===== config.mk =====
export PLATFORM = ihp-sg13g2
export DESIGN_NAME = mem_stage
export DESIGN_NICKNAME = d
export VERILOG_FILES = /design/src/rtl/mem_stage.sv
export SDC_FILE = /design/constraint.sdc
export NUM_CORES = 1
export LEC_CHECK = 0
export ABC_CLOCK_PERIOD_IN_PS = 1050
export BUFFER_PORTS_ARGS = -buffer_cell sg13g2_buf_2
export CAP_MARGIN = 20
export CORE_MARGIN = 20
export CORE_UTILIZATION = 47
export CTS_CLUSTER_SIZE = 6
export DETAILED_ROUTE_END_ITERATION = 16
export PLACE_DENSITY = 0.83
export SYNTH_ARGS = -nofsm -noshare
export SYNTH_HDL_FRONTEND = slang
export SYNTH_SLANG_ARGS = --single-unit

===== constraint.sdc =====
create_clock -name clk -period 1.05 [get_ports clk]
set_input_delay 0.0525 -clock clk [delete_from_list [all_inputs] [get_ports clk]]
set_output_delay 0.0525 -clock clk [all_outputs]
set_load 0.01 [all_outputs]

===== src/rtl/mem_stage.sv =====
`timescale 1ns/1ps
// mem_stage: memory-access pipeline stage.
// Accepts one instruction per cycle from execute, performs loads/stores over
// a single-outstanding req/ack bus, formats load data and drives registered
// write-back signals into the register file write port. Holds upstream with
// stall_req while a bus transaction is pending.
//
// Optional feature macro: MEM_ALIGN_CHECK_EN (misaligned halfword/word
// accesses are rejected with a one-cycle misalign pulse instead of a bus
// access). Undefined by default: misalign is constant 0.
//
// Ports:
//   clk, rst                 clock, synchronous active-high reset
//   ex_valid/ex_wd/ex_wreg   execute-stage instruction and destination
//   ex_wdata                 ALU result
//   ex_mem_op                0 none, 1 LB, 2 LBU, 3 LH, 4 LHU, 5 LW,
//                            6 SB, 7 SH, 8 SW, 9-15 none
//   ex_mem_addr              effective byte address
//   ex_store_data            store source value
//   stall_req                hold execute and earlier stages
//   mem_req/we/addr/sel/wdata  data-bus request (word address, lane enables)
//   mem_rdata/mem_ack        data-bus response
//   wb_w_en/addr/data        register file write port
//   misalign                 misaligned-access pulse
module mem_stage #(
  parameter int unsigned ADDR_W = 32
) (
  input  logic              clk,
  input  logic              rst,
  input  logic              ex_valid,
  input  logic [4:0]        ex_wd,
  input  logic              ex_wreg,
  input  logic [31:0]       ex_wdata,
  input  logic [3:0]        ex_mem_op,
  input  logic [ADDR_W-1:0] ex_mem_addr,
  input  logic [31:0]       ex_store_data,
  output logic              stall_req,
  output logic              mem_req,
  output logic              mem_we,
  output logic [ADDR_W-1:0] mem_addr,
  output logic [3:0]        mem_sel,
  output logic [31:0]       mem_wdata,
  input  logic [31:0]       mem_rdata,
  input  logic              mem_ack,
  output logic              wb_w_en,
  output logic [4:0]        wb_w_addr,
  output logic [31:0]       wb_w_data,
  output logic              misalign
);

  typedef enum logic {S_IDLE, S_BUS} state_e;

  typedef enum logic [3:0] {
    OP_NONE = 4'd0, OP_LB, OP_LBU, OP_LH, OP_LHU, OP_LW, OP_SB, OP_SH, OP_SW
  } op_e;

  state_e              r_state;
  state_e              w_next;

  logic [3:0]          r_op;
  logic [1:0]          r_lane;
  logic [4:0]          r_wd;
  logic                r_wreg;
  logic                r_mem_req;
  logic                r_mem_we;
  logic [ADDR_W-1:0]   r_mem_addr;
  logic [3:0]          r_mem_sel;
  logic [31:0]         r_mem_wdata;
  logic                r_wb_en;
  logic [4:0]          r_wb_addr;
  logic [31:0]         r_wb_data;
  logic                r_misalign;

  logic                w_is_mem;
  logic                w_is_store;
  logic                w_misaligned;
  logic                w_accept;
  logic [3:0]          w_sel;
  logic [31:0]         w_store_data;
  logic [7:0]          w_byte;
  logic [15:0]         w_half;
  logic [31:0]         w_load_data;

  assign w_is_mem   = (ex_mem_op >= OP_LB) && (ex_mem_op <= OP_SW);
  assign w_is_store = (ex_mem_op >= OP_SB) && (ex_mem_op <= OP_SW);

`ifdef MEM_ALIGN_CHECK_EN
  always_comb begin
    w_misaligned = 1'b0;
    case (ex_mem_op)
      OP_LH, OP_LHU, OP_SH: w_misaligned = ex_mem_addr[0];
      OP_LW, OP_SW:         w_misaligned = |ex_mem_addr[1:0];
      default:              w_misaligned = 1'b0;
    endcase
  end
`else
  assign w_misaligned = 1'b0;
`endif

  assign w_accept = (r_state == S_IDLE) && ex_valid && w_is_mem && !w_misaligned;

  // Lane enables and replicated store data for the incoming op
  always_comb begin
    w_sel        = '0;
    w_store_data = ex_store_data;
    case (ex_mem_op)
      OP_LB, OP_LBU, OP_SB: w_sel = 4'b0001 << ex_mem_addr[1:0];
      OP_LH, OP_LHU, OP_SH: w_sel = ex_mem_addr[1] ? 4'b1100 : 4'b0011;
      OP_LW, OP_SW:         w_sel = 4'b1111;
      default:              w_sel = '0;
    endcase
    case (ex_mem_op)
      OP_SB:   w_store_data = {4{ex_store_data[7:0]}};
      OP_SH:   w_store_data = {2{ex_store_data[15:0]}};
      default: w_store_data = ex_store_data;
    endcase
  end

  // Load formatting uses the op and lane latched at accept time
  always_comb begin
    w_byte = mem_rdata[7:0];
    case (r_lane)
      2'd0: w_byte = mem_rdata[7:0];
      2'd1: w_byte = mem_rdata[15:8];
      2'd2: w_byte = mem_rdata[23:16];
      2'd3: w_byte = mem_rdata[31:24];
      default: w_byte = mem_rdata[7:0];
    endcase
    w_half = r_lane[1] ? mem_rdata[31:16] : mem_rdata[15:0];
    case (r_op)
      OP_LB:   w_load_data = {{24{w_byte[7]}}, w_byte};
      OP_LBU:  w_load_data = {24'd0, w_byte};
      OP_LH:   w_load_data = {{16{w_half[15]}}, w_half};
      OP_LHU:  w_load_data = {16'd0, w_half};
      default: w_load_data = mem_rdata;
    endcase
  end

  // FSM: state register
  always_ff @(posedge clk) begin
    if (rst) r_state <= S_IDLE;
    else     r_state <= w_next;
  end

  // FSM: next state
  always_comb begin
    w_next = r_state;
    case (r_state)
      S_IDLE:  if (w_accept) w_next = S_BUS;
      S_BUS:   if (mem_ack)  w_next = S_IDLE;
      default: w_next = S_IDLE;
    endcase
  end

  // FSM: combinational output
  always_comb begin
    stall_req = w_accept || ((r_state == S_BUS) && !mem_ack);
  end

  // Registered bus and write-back datapath; wb_w_en and misalign default
  // low each cycle so they only ever pulse for one cycle.
  always_ff @(posedge clk) begin
    if (rst) begin
      r_op        <= '0;
      r_lane      <= '0;
      r_wd        <= '0;
      r_wreg      <= 1'b0;
      r_mem_req   <= 1'b0;
      r_mem_we    <= 1'b0;
      r_mem_addr  <= '0;
      r_mem_sel   <= '0;
      r_mem_wdata <= '0;
      r_wb_en     <= 1'b0;
      r_wb_addr   <= '0;
      r_wb_data   <= '0;
      r_misalign  <= 1'b0;
    end else begin
      r_wb_en    <= 1'b0;
      r_misalign <= 1'b0;
      case (r_state)
        S_IDLE: begin
          if (ex_valid) begin
            if (w_is_mem) begin
              if (w_misaligned) begin
                r_misalign <= 1'b1;
              end else begin
                r_op        <= ex_mem_op;
                r_lane      <= ex_mem_addr[1:0];
                r_wd        <= ex_wd;
                r_wreg      <= ex_wreg;
                r_mem_req   <= 1'b1;
                r_mem_we    <= w_is_store;
                r_mem_addr  <= {ex_mem_addr[ADDR_W-1:2], 2'b00};
                r_mem_sel   <= w_sel;
                r_mem_wdata <= w_store_data;
              end
            end else begin
              r_wb_en   <= ex_wreg;
              r_wb_addr <= ex_wd;
              r_wb_data <= ex_wdata;
            end
          end
        end
        S_BUS: begin
          if (mem_ack) begin
            r_mem_req <= 1'b0;
            if (!r_mem_we) begin
              r_wb_en   <= r_wreg;
              r_wb_addr <= r_wd;
              r_wb_data <= w_load_data;
            end
          end
        end
        default: ;
      endcase
    end
  end

  assign mem_req   = r_mem_req;
  assign mem_we    = r_mem_we;
  assign mem_addr  = r_mem_addr;
  assign mem_sel   = r_mem_sel;
  assign mem_wdata = r_mem_wdata;
  assign wb_w_en   = r_wb_en;
  assign wb_w_addr = r_wb_addr;
  assign wb_w_data = r_wb_data;
  assign misalign  = r_misalign;

endmodule


==> metrics.txt, run 1 <==
status finished, violations left; failing checks fanout limit, setup timing; global-route wire length before repair approximately 63 mm; final instance area ~20,000 um^2; dominant cells by area after synthesis dfrbpq_1 (50%), nand2_1 (10%), a21oi_1 (10%), mux2_1 (3.9%), o21ai_1 (3.7%); Worst-Margin Slew ~220 ps; Final min period between 1000 and 1500 ps; Mapped Area 11,660 um^2; Worst setup EP type register; root cell of the clock tree buf_8; critical path class register to register; Mean Syn Cell Area ~15 um^2; Largest delay share family, worst path simple AND/OR/NAND/NOR gates; clock sink count 119; leading area contributor after synthesis dfrbpq_1; slowest cell on the critical path dfrbpq_2; Top FF cell, synth dfrbpq_1; Metal4 WL 4.652 mm; P_sw 3.176 mW; RSZ-0062 raised after global routing yes; Avg Vias per Cell 6.078; CTS buffer count 49; simple-gate share of the synthesized area 21.17%; Multi-input gate area roughly 5100 um^2; most frequent cells in the layout buf_2 (273), nand2_1 (161), dlygate4sd3_1 (128), a21oi_1 (126), tiehi (119); vias in the first global route between 8k and 9k; Clock Power Share approximately 42%; drt total wl ~45 mm; Setup Skew roughly 4.5 ps; fmax 757.6 MHz; Sequential cell area 5839 um^2; HP Class primary input to register; top cell type's share of synthesized area between 40% and 50%; crit path launch type register; Placer Congestion ~0.63; CP Max Fanout 8; DRC viols 0; DR pass1 iterations 5; Synth Warn # 1; final-report setup violation count roughly 100; I/O Pins about 250; CTS tree done; Gate power share approximately 14%; Placeable Area about 24,000 um^2; max cap viols 0; period utilisation layout 125.7%; Layout area overhead 69.23%; mux contribution to synthesized area 4.060%; Net Sw Frac between 20% and 30%; Slew Viols, Final 0; pins over their fanout limit 1; crit-path most repeated cell buf_2; row cnt 40; max_slew headroom about 90%; worst slack at placement -179.7 ps; Diodes inserted 0; CTS clock-pin slew for the worst setup and hold paths about 30 ps; initial antenna violation count 0; grt ovf 0; Yosys reg bits approximately 120; clk buf depth 3; Metal2 Routed Length 22.74 mm; Worst IR Drop VDD approximately 54 mV; hold_ws 30.68 ps; placed cells about 1.2k; most common cell after layout, fill and taps aside buf_2; WL Metal3 approximately 18 mm; Die Footprint 39,020 um^2; pin count of the biggest net entering global routing 17; Crit path largest cell delay 210 ps; port bufs approximately 250; Worst EP required around 1200 ps; DP Area around 16,000 um^2; CP bufs+invs 4; post-synthesis compound-gate area fraction 17.34%; sequential fraction of the synthesis area about half; XOR/XNOR Fraction of Synth Area 0.3733%; Tap Count 0; die span in y 197.5 um; Final Hold Vio Count 0; Worst EP arrival approximately 1500 ps; Clock Latency Late Sink approximately 370 ps; share of cells above drive strength 1 27.23%; DP HPWL about 27 mm; leak pwr 468.0 nW; final worst slack -270.0 ps; Internal between 10 and 15 mW; Nets between 1.5k and 2k; Layout Cells excl Fill 1,425; Pwr Density 777.7 nW/um^2; Post-Synthesis Cells a little under 800; routed vias between 8k and 9k; sequential fraction of design power 43.3%; largest family of logic cells by synthesized area simple AND/OR/NAND/NOR gates; Yosys cell types 33; Filler cells roughly 780; top layer in use Metal5; H-tree depth 5; Starting Density about half; die width slightly below 200 um; Detailed Route Iter0 Violations approximately 910; crit path cell chain nor2b_2 > buf_2 > buf_1 > and2_1 > buf_2 > buf_8 > nor2_1 > nor3_1; Total Routing Usage GR around 14%; post-route ant nets 0; post-detailed-route wirelength per cell around 32 um
==> worst min-delay path: cells and delay by family <==
family	cells	cell delay, ps
compound gates	2	170
buf+inv	1	70
simple gates	1	70
==> per-stage QoR <==
step	power, mW	TNS (ps)	util [%]
2_1_floorplan	7.459	-1182	-
3_3_place_gp	8.231	-3196	65.56
3_5_place_dp	8.276	-5452	65.56
4_1_cts	14.99	-3009	81.76
5_1_grt	15.75	-17250	83.18
6_report	15.35	-11010	83.18
==> timing repair <==
| item | in CTS | in global routing |
|---|---|---|
| setup buffers | 13 | 16 |
| endpoints found under the setup margin | 70 | 104 |
| hold buffers | 126 | 2 |
| endpoints found under the hold margin | 114 | 2 |
| pin swaps | 27 | 42 |
| resized for setup | 33 | 30 |
==> final cells by class <==
class	count	area share, %
timing repair buffer	546	31.59
sequential	119	29.58
multi-input combinational	553	25.73
clock buffer	49	7.619
tie	122	4.485
inverter	27	0.7537
clock inverter	9	0.2482
==> synthesized netlist by cell type (2+ instances only) <==
cell,instances
a22oi_1,25
buf_4,5
buf_1,45
dfrbpq_1,119
mux2_1,25
and3_1,3
nor2b_1,14
nand2b_1,12
inv_1,27
nor2_1,57
or2_1,3
nor3_1,19
and2_1,26
xor2_1,2
buf_8,2
a221oi_1,9
o21ai_1,47
nand3b_1,2
nand2_1,163
buf_2,19
nand3_1,8
a21oi_1,130
==> power by group through the flow <==
stage	Sequential [mW]	Combinational (mW)	Clock [mW]
final	6.65	2.21	6.50
after detailed placement	6.66	1.61	0
after floorplan	6.69	0.770	0
after global placement	6.65	1.58	0
after global routing	6.66	2.35	6.75
after CTS	6.62	1.97	6.39
==> final timing paths <==
check | startpoint | to | slack (ps) | depth (start not counted)
worst max register to register | r_state | mem_wdata[13] | -270 | 8
worst max-delay path | r_state | mem_wdata[13] | -270 | 8
worst min register to register | r_wd[3] | r_wd[3] | 300 | 2
worst min-delay path | mem_rdata[17] | wb_w_data[17] | 30 | 4
==> per-layer routing <==
metal,vias to the layer above,track usage [%]
Metal5,-,0
Metal4,8,1.388
Metal3,678,19.83
Metal2,4110,39.14
Metal1,3865,-
==> state kept, by name, summed over array words and instances, names as in the netlist <==
signal,cells
r_wreg,1
r_lane,2
mem_wdata,32
mem_addr,30
r_op,4
wb_w_data,32
r_state,1
mem_req,1
r_wd,5
mem_sel,4
mem_we,1
wb_w_addr,5
wb_w_en,1
==> cell families after synthesis <==
logic type / after synthesis
compound gates: 212
mux: 26
buf+inv: 99
simple gates: 312
xor+xnor: 3
flops: 119
other cells: 2
(Power assumes the default switching activity.)
==> inputs of run 2 (changes only) <==
==> config.mk (replaced) <==
export PLATFORM = ihp-sg13g2
export DESIGN_NAME = mem_stage
export DESIGN_NICKNAME = d
export VERILOG_FILES = /design/src/rtl/mem_stage.sv
export SDC_FILE = /design/constraint.sdc
export NUM_CORES = 1
export LEC_CHECK = 0
export ABC_CLOCK_PERIOD_IN_PS = 1400
export BUFFER_PORTS_ARGS = -buffer_cell sg13g2_buf_2
export CORE_MARGIN = 20
export CORE_UTILIZATION = 48
export CTS_CLUSTER_SIZE = 6
export DETAILED_ROUTE_END_ITERATION = 16
export PLACE_DENSITY = 0.81
export SYNTH_ARGS = -nofsm -noshare
export SYNTH_HDL_FRONTEND = slang
export SYNTH_SLANG_ARGS = --single-unit
==> constraint.sdc (replaced) <==
create_clock -name clk -period 1.4 [get_ports clk]
set_input_delay 0.07 -clock clk [delete_from_list [all_inputs] [get_ports clk]]
set_output_delay 0.07 -clock clk [all_outputs]
set_load 0.01 [all_outputs]
==> metrics.txt, run 2 (synthesis results as in run 1) <==
drt total wl 37.68 mm (-16%); DP Area 14,900 um^2 (-4.2%); die width 195.9 um (-0.84%); pins over their fanout limit 1 (unchanged); I/O Pins 252 (unchanged); setup_tns 0 ps (+11,010 ps); Worst setup EP type register; global-route wire length before repair 55.80 mm (-11%); status finished, violations left; worst r2r dst wb_w_data[25]; fmax 761.2 MHz (+0.48%); H-tree depth 5 (unchanged); DR pass1 iterations 5 (unchanged); post-detailed-route wirelength per cell 28.03 um (-11%); most frequent cells in the layout buf_2 (267), nand2_1 (162), a21oi_1 (130), tiehi (119), dfrbpq_1 (118); Setup Skew 7.665 ps (+3.208 ps); clock sink count 119 (unchanged); Clock Latency Late Sink 370 ps (about the same); pin count of the biggest net entering global routing 17 (unchanged); Worst-Margin Slew 372.8 ps (+153.4 ps); Nets 1,479 (-5.2%); R2R setup slack 90 ps (+360 ps); Power Total 11.12 mW (-28%); port bufs 248 (unchanged); Worst EP arrival 1550 ps (+40 ps); Clock Power Share 43.2% (+0.9 points); die span in y 195.9 um (-0.84%); Gate power share 12.1% (-2.3 points); critical path class register to register; Final Hold Vio Count 0 (unchanged); CP Launch Point r_lane[1]; Avg Vias per Cell 5.717 (-5.9%); DP HPWL 25.29 mm (-5.2%); Placer Congestion 0.6128 (-2.1%); Final min period 1314 ps (-6.276 ps); CP Max Fanout 7 (-1); post-route ant nets 0 (unchanged); Slew Viols, Final 0 (unchanged); routed vias 7,684 (-11%); Starting Density 49.61% (+0.46 points); final instance area 18,330 um^2 (-7.1%); Layout area overhead 57.15%; row cnt 40 (unchanged); RSZ-0062 raised after global routing no; DRC viols 0 (unchanged); Diodes inserted 0 (unchanged); Tap Count 0 (unchanged); root cell of the clock tree buf_8; Net Sw Frac 19.65% (-1.0 points); max_slew headroom 85.13% (-6.1 points); HP Class primary input to register; most common cell after layout, fill and taps aside buf_2; hold_ws 9.711 ps (-20.97 ps); share of cells above drive strength 1 24.18% (-3.0 points); period utilisation layout 93.83% (-32 points); initial antenna violation count 0 (unchanged); FF-to-FF Start r_lane[1]; Die Footprint 38,370 um^2 (-1.7%); P_sw 2.186 mW (-31%); grt ovf 0 (unchanged); Detailed Route Iter0 Violations 584 (-36%); failing checks fanout limit; final-report setup violation count 0 (-100%); clk buf depth 3 (unchanged); Worst Setup EP wb_w_data[25]; leak pwr 495.4 nW (+5.8%); Pwr Density 606.8 nW/um^2 (-22%); CTS clock-pin slew for the worst setup and hold paths 30 ps (about the same); CTS tree done; max cap viols 0 (unchanged); Worst IR Drop VDD 9.236 mV (-83%); vias in the first global route 7,479 (-7.5%); Worst EP required 1630 ps (+390 ps); Internal 8.937 mW (-27%); min-delay src mem_rdata[9]; CTS buffer count 49 (unchanged); Placeable Area 23,510 um^2 (-0.92%); Total Routing Usage GR 12.88% (-1.6 points); sequential fraction of design power 44.7% (+1.4 points); R2R depth 7 (-1); crit path launch type register
run 2: timing repair:
item	4_1_cts	5_1_grt
setup endpoints to repair	1	24
hold buffers	111	0
pin swaps	0	1
gates resized for setup	1	9
endpoints found under the hold margin	105	0
setup buffers	0	4
run 2: power by group through the flow:
| stage | Combinational, mW | Sequential [mW] | Clock, mW |
|---|---|---|---|
| after floorplan | 0.572 | 5.02 | 0 |
| after global placement | 1.06 | 4.99 | 0 |
| after detailed placement | 1.07 | 5.00 | 0 |
| after CTS | 1.28 | 4.97 | 4.77 |
| after global routing | 1.46 | 4.99 | 4.99 |
| final | 1.35 | 4.98 | 4.80 |
run 2: how the worst min path moves through the flow:
stage          slack (ps)  cells after the start       endpoint
6_report               10                      3   wb_w_data[9]
5_1_grt                 6                      4  wb_w_data[16]
4_1_cts               0.2                      4  mem_wdata[13]
3_5_place_dp          240                      3   mem_addr[12]
3_3_place_gp          240                      3   mem_addr[12]
2_1_floorplan         160                      1        mem_req
run 2: layout make-up:
cell class | count | area [um^2]
inverter | 27 | 147.0
fill | 928 | 5184
tie | 122 | 885.4
clock buffer | 49 | 1504
clock inverter | 9 | 48.99
timing repair buffer | 465 | 4897
sequential | 119 | 5831
multi-input combinational | 553 | 5017
run 2: through the flow:
step / instances / utilization [%] / setup WS [ps]
floorplan: 893 / - / 229.9
global placement: 1171 / 63.38 / 109.1
detailed placement: 1171 / 63.38 / 93.69
CTS: 1340 / 77.71 / 16.37
global route: 1344 / 77.96 / 0.4932
finish: 1344 / 77.96 / 86.32
run 2: metal layers:
metal	wire length (um)	up-vias	GRT usage [%]
Metal1	-	3694	-
Metal2	19520	3604	33.79
Metal3	15850	382	18.91
Metal4	2297	4	0.6213
Metal5	7	-	0
run 2: worst max-delay path: stages (launching register included):
cell and delay [ps]:
dfrbpq_1 210, mux2_2 210, and3_1 100, o21ai_1 120
nand3_1 170, buf_2 160, o21ai_1 110, a21oi_1 100
==> inputs of run 3 (changes only) <==
==> config.mk (replaced) <==
export PLATFORM = ihp-sg13g2
export DESIGN_NAME = mem_stage
export DESIGN_NICKNAME = d
export VERILOG_FILES = /design/src/rtl/mem_stage.sv
export SDC_FILE = /design/constraint.sdc
export NUM_CORES = 1
export LEC_CHECK = 0
export ABC_CLOCK_PERIOD_IN_PS = 1300
export BUFFER_PORTS_ARGS = -buffer_cell sg13g2_buf_2
export CORE_MARGIN = 20
export CORE_UTILIZATION = 50
export CTS_CLUSTER_SIZE = 6
export DETAILED_ROUTE_END_ITERATION = 16
export PLACE_DENSITY = 0.84
export SYNTH_ARGS = -nofsm -noshare
export SYNTH_HDL_FRONTEND = slang
export SYNTH_SLANG_ARGS = --single-unit
==> constraint.sdc (replaced) <==
create_clock -name clk -period 1.3 [get_ports clk]
set_input_delay 0.065 -clock clk [delete_from_list [all_inputs] [get_ports clk]]
set_output_delay 0.065 -clock clk [all_outputs]
set_load 0.01 [all_outputs]
==> metrics.txt, run 3 (synthesis results as in run 1) <==
status finished, violations left; failing checks fanout limit; die width 192.7 um (-1.6%); CTS buffer count 49 (unchanged); Sequential cell area 5835 um^2 (about the same); Pwr Density 653.5 nW/um^2 (+7.7%); Layout area overhead 58.64%; Layout Cells excl Fill 1,343 (-0.074%); DP HPWL 25.48 mm (+0.74%); worst r2r dst wb_w_data[22]; post-route ant nets 0 (unchanged); clk buf depth 3 (unchanged); crit path launch type register; Nets 1,478 (-0.068%); Worst setup EP type register; Die Footprint 37,150 um^2 (-3.2%); hold_ws 20.83 ps (+11.12 ps); Setup Skew 14.39 ps (+6.724 ps); FF-to-FF Start r_lane[1]; DR pass1 iterations 5 (unchanged); Diodes inserted 0 (unchanged); row cnt 39 (-2.5%); leak pwr 441.4 nW (-11%); clock sink count 119 (unchanged); Tap Count 0 (unchanged); placed cells 1,168 (-0.26%); Total Routing Usage GR 14.72% (+1.8 points); CTS clock-pin slew for the worst setup and hold paths 30 ps (about the same); period utilisation layout 98.96% (+5.1 points); Worst Setup EP wb_w_data[22]; I/O Pins 252 (unchanged); grt ovf 0 (unchanged); DRC viols 0 (unchanged); Avg Vias per Cell 6.033 (+5.5%); die span in y 192.7 um (-1.6%); root cell of the clock tree buf_8; HP Class primary input to register; post-detailed-route wirelength per cell 30.95 um (+10%); share of cells above drive strength 1 25.84% (+1.7 points); Worst EP arrival 1540 ps (about the same); Multi-input gate area 5035 um^2 (+0.36%); Clock Latency Late Sink 380 ps (about the same); Filler cells 741 (-20%); critical path class register to register; global-route wire length before repair 59.98 mm (+7.5%); max_slew headroom 85.31% (+0.18 points); Placeable Area 22,430 um^2 (-4.6%); Starting Density 52.00% (+2.4 points); routed vias 8,102 (+5.4%); fmax 777.3 MHz (+2.1%); pins over their fanout limit 1 (unchanged); most frequent cells in the layout buf_2 (272), nand2_1 (162), a21oi_1 (128), tiehi (119), dfrbpq_1 (116); Final min period 1286 ps (-27.19 ps); drt total wl 41.56 mm (+10%); final-report setup violation count 0 (unchanged); R2R setup slack 10 ps (-70 ps); final instance area 18,510 um^2 (+0.95%); max cap viols 0 (unchanged); H-tree depth 5 (unchanged); Worst EP required 1550 ps (-80 ps); vias in the first global route 7,788 (+4.1%); DP Area 14,980 um^2 (+0.51%); CTS tree done; Placer Congestion 0.5837 (-4.7%); CP Launch Point r_lane[1]; initial antenna violation count 0 (unchanged); Final Hold Vio Count 0 (unchanged); port bufs 248 (unchanged); most common cell after layout, fill and taps aside buf_2; Worst-Margin Slew 368.3 ps (-4.535 ps); R2R depth 8 (+1); Detailed Route Iter0 Violations 667 (+14%); Worst IR Drop VDD 11.71 mV (+27%); pin count of the biggest net entering global routing 17 (unchanged); RSZ-0062 raised after global routing yes; Slew Viols, Final 0 (unchanged); depth of the worst hold-timing path 4 (+1); CP Max Fanout 8 (+1)
run 3: changes by cell type in the layout (fill, tap and decap cells not counted), sizes merged:
| cell | delta |
|---|---|
| buf | -4 |
| dlygate4sd3 | +3 |
run 3: power by group:
part | total (mW) | internal, mW | switching, mW
Clock | 5.20 | 3.66 | 1.54
Sequential | 5.37 | 5.26 | 0.101
Combinational | 1.53 | 0.728 | 0.798
run 3: routing by layer:
metal / up-vias / GRT usage, % / routed length, um
Metal2: 3754 / 39.12 / 20540
Metal4: 13 / 2.885 / 4987
Metal5: - / 0 / 63
Metal1: 3694 / - / -
Metal3: 641 / 19.49 / 15970
run 3: layout make-up:
cell class,count,area share (%)
clock buffer,49,8.128
clock inverter,9,0.2647
inverter,27,0.7942
multi-input combinational,553,27.21
sequential,119,31.53
tie,122,4.785
timing repair buffer,464,27.29
run 3: through the flow:
stage | power, mW | utilization [%] | setup TNS, ps | worst slack (ps)
6_report | 12.09 | 82.50 | 0 | 13.51
5_1_grt | 12.43 | 82.50 | -156.3 | -33.62
4_1_cts | 11.91 | 82.08 | 0 | 9.867
3_5_place_dp | 6.563 | 66.78 | -30.66 | -28.10
3_3_place_gp | 6.527 | 66.78 | 0 | 44.50
2_1_floorplan | 6.018 | - | 0 | 129.9
run 3: how the worst min path moves through the flow:
stage	startpoint	endpoint	slack (ps)
after floorplan	mem_ack	mem_req	150
after CTS	mem_rdata[26]	wb_w_data[26]	0.3
after detailed placement	ex_mem_addr[2]	mem_addr[2]	240
after global placement	ex_mem_addr[27]	mem_addr[27]	230
final	ex_store_data[16]	mem_wdata[16]	20
after global routing	mem_rdata[26]	wb_w_data[26]	0.9
run 3: worst max-delay path, stage by stage (launching register included):
cell,delay (ps)
dfrbpq_2,200
mux2_2,190
and3_1,100
o21ai_1,120
nand3_1,110
buf_4,110
buf_8,90
o21ai_1,140
a21oi_2,110
run 3: repair_timing:
action / CTS / global route
setup buffers: 0 / 3
cloned: 0 / 0
setup endpoints to repair: 8 / 36
hold endpoints to repair: 107 / 0
gates resized for setup: 5 / 14
pin swaps: 1 / 14
hold buffers: 114 / 0
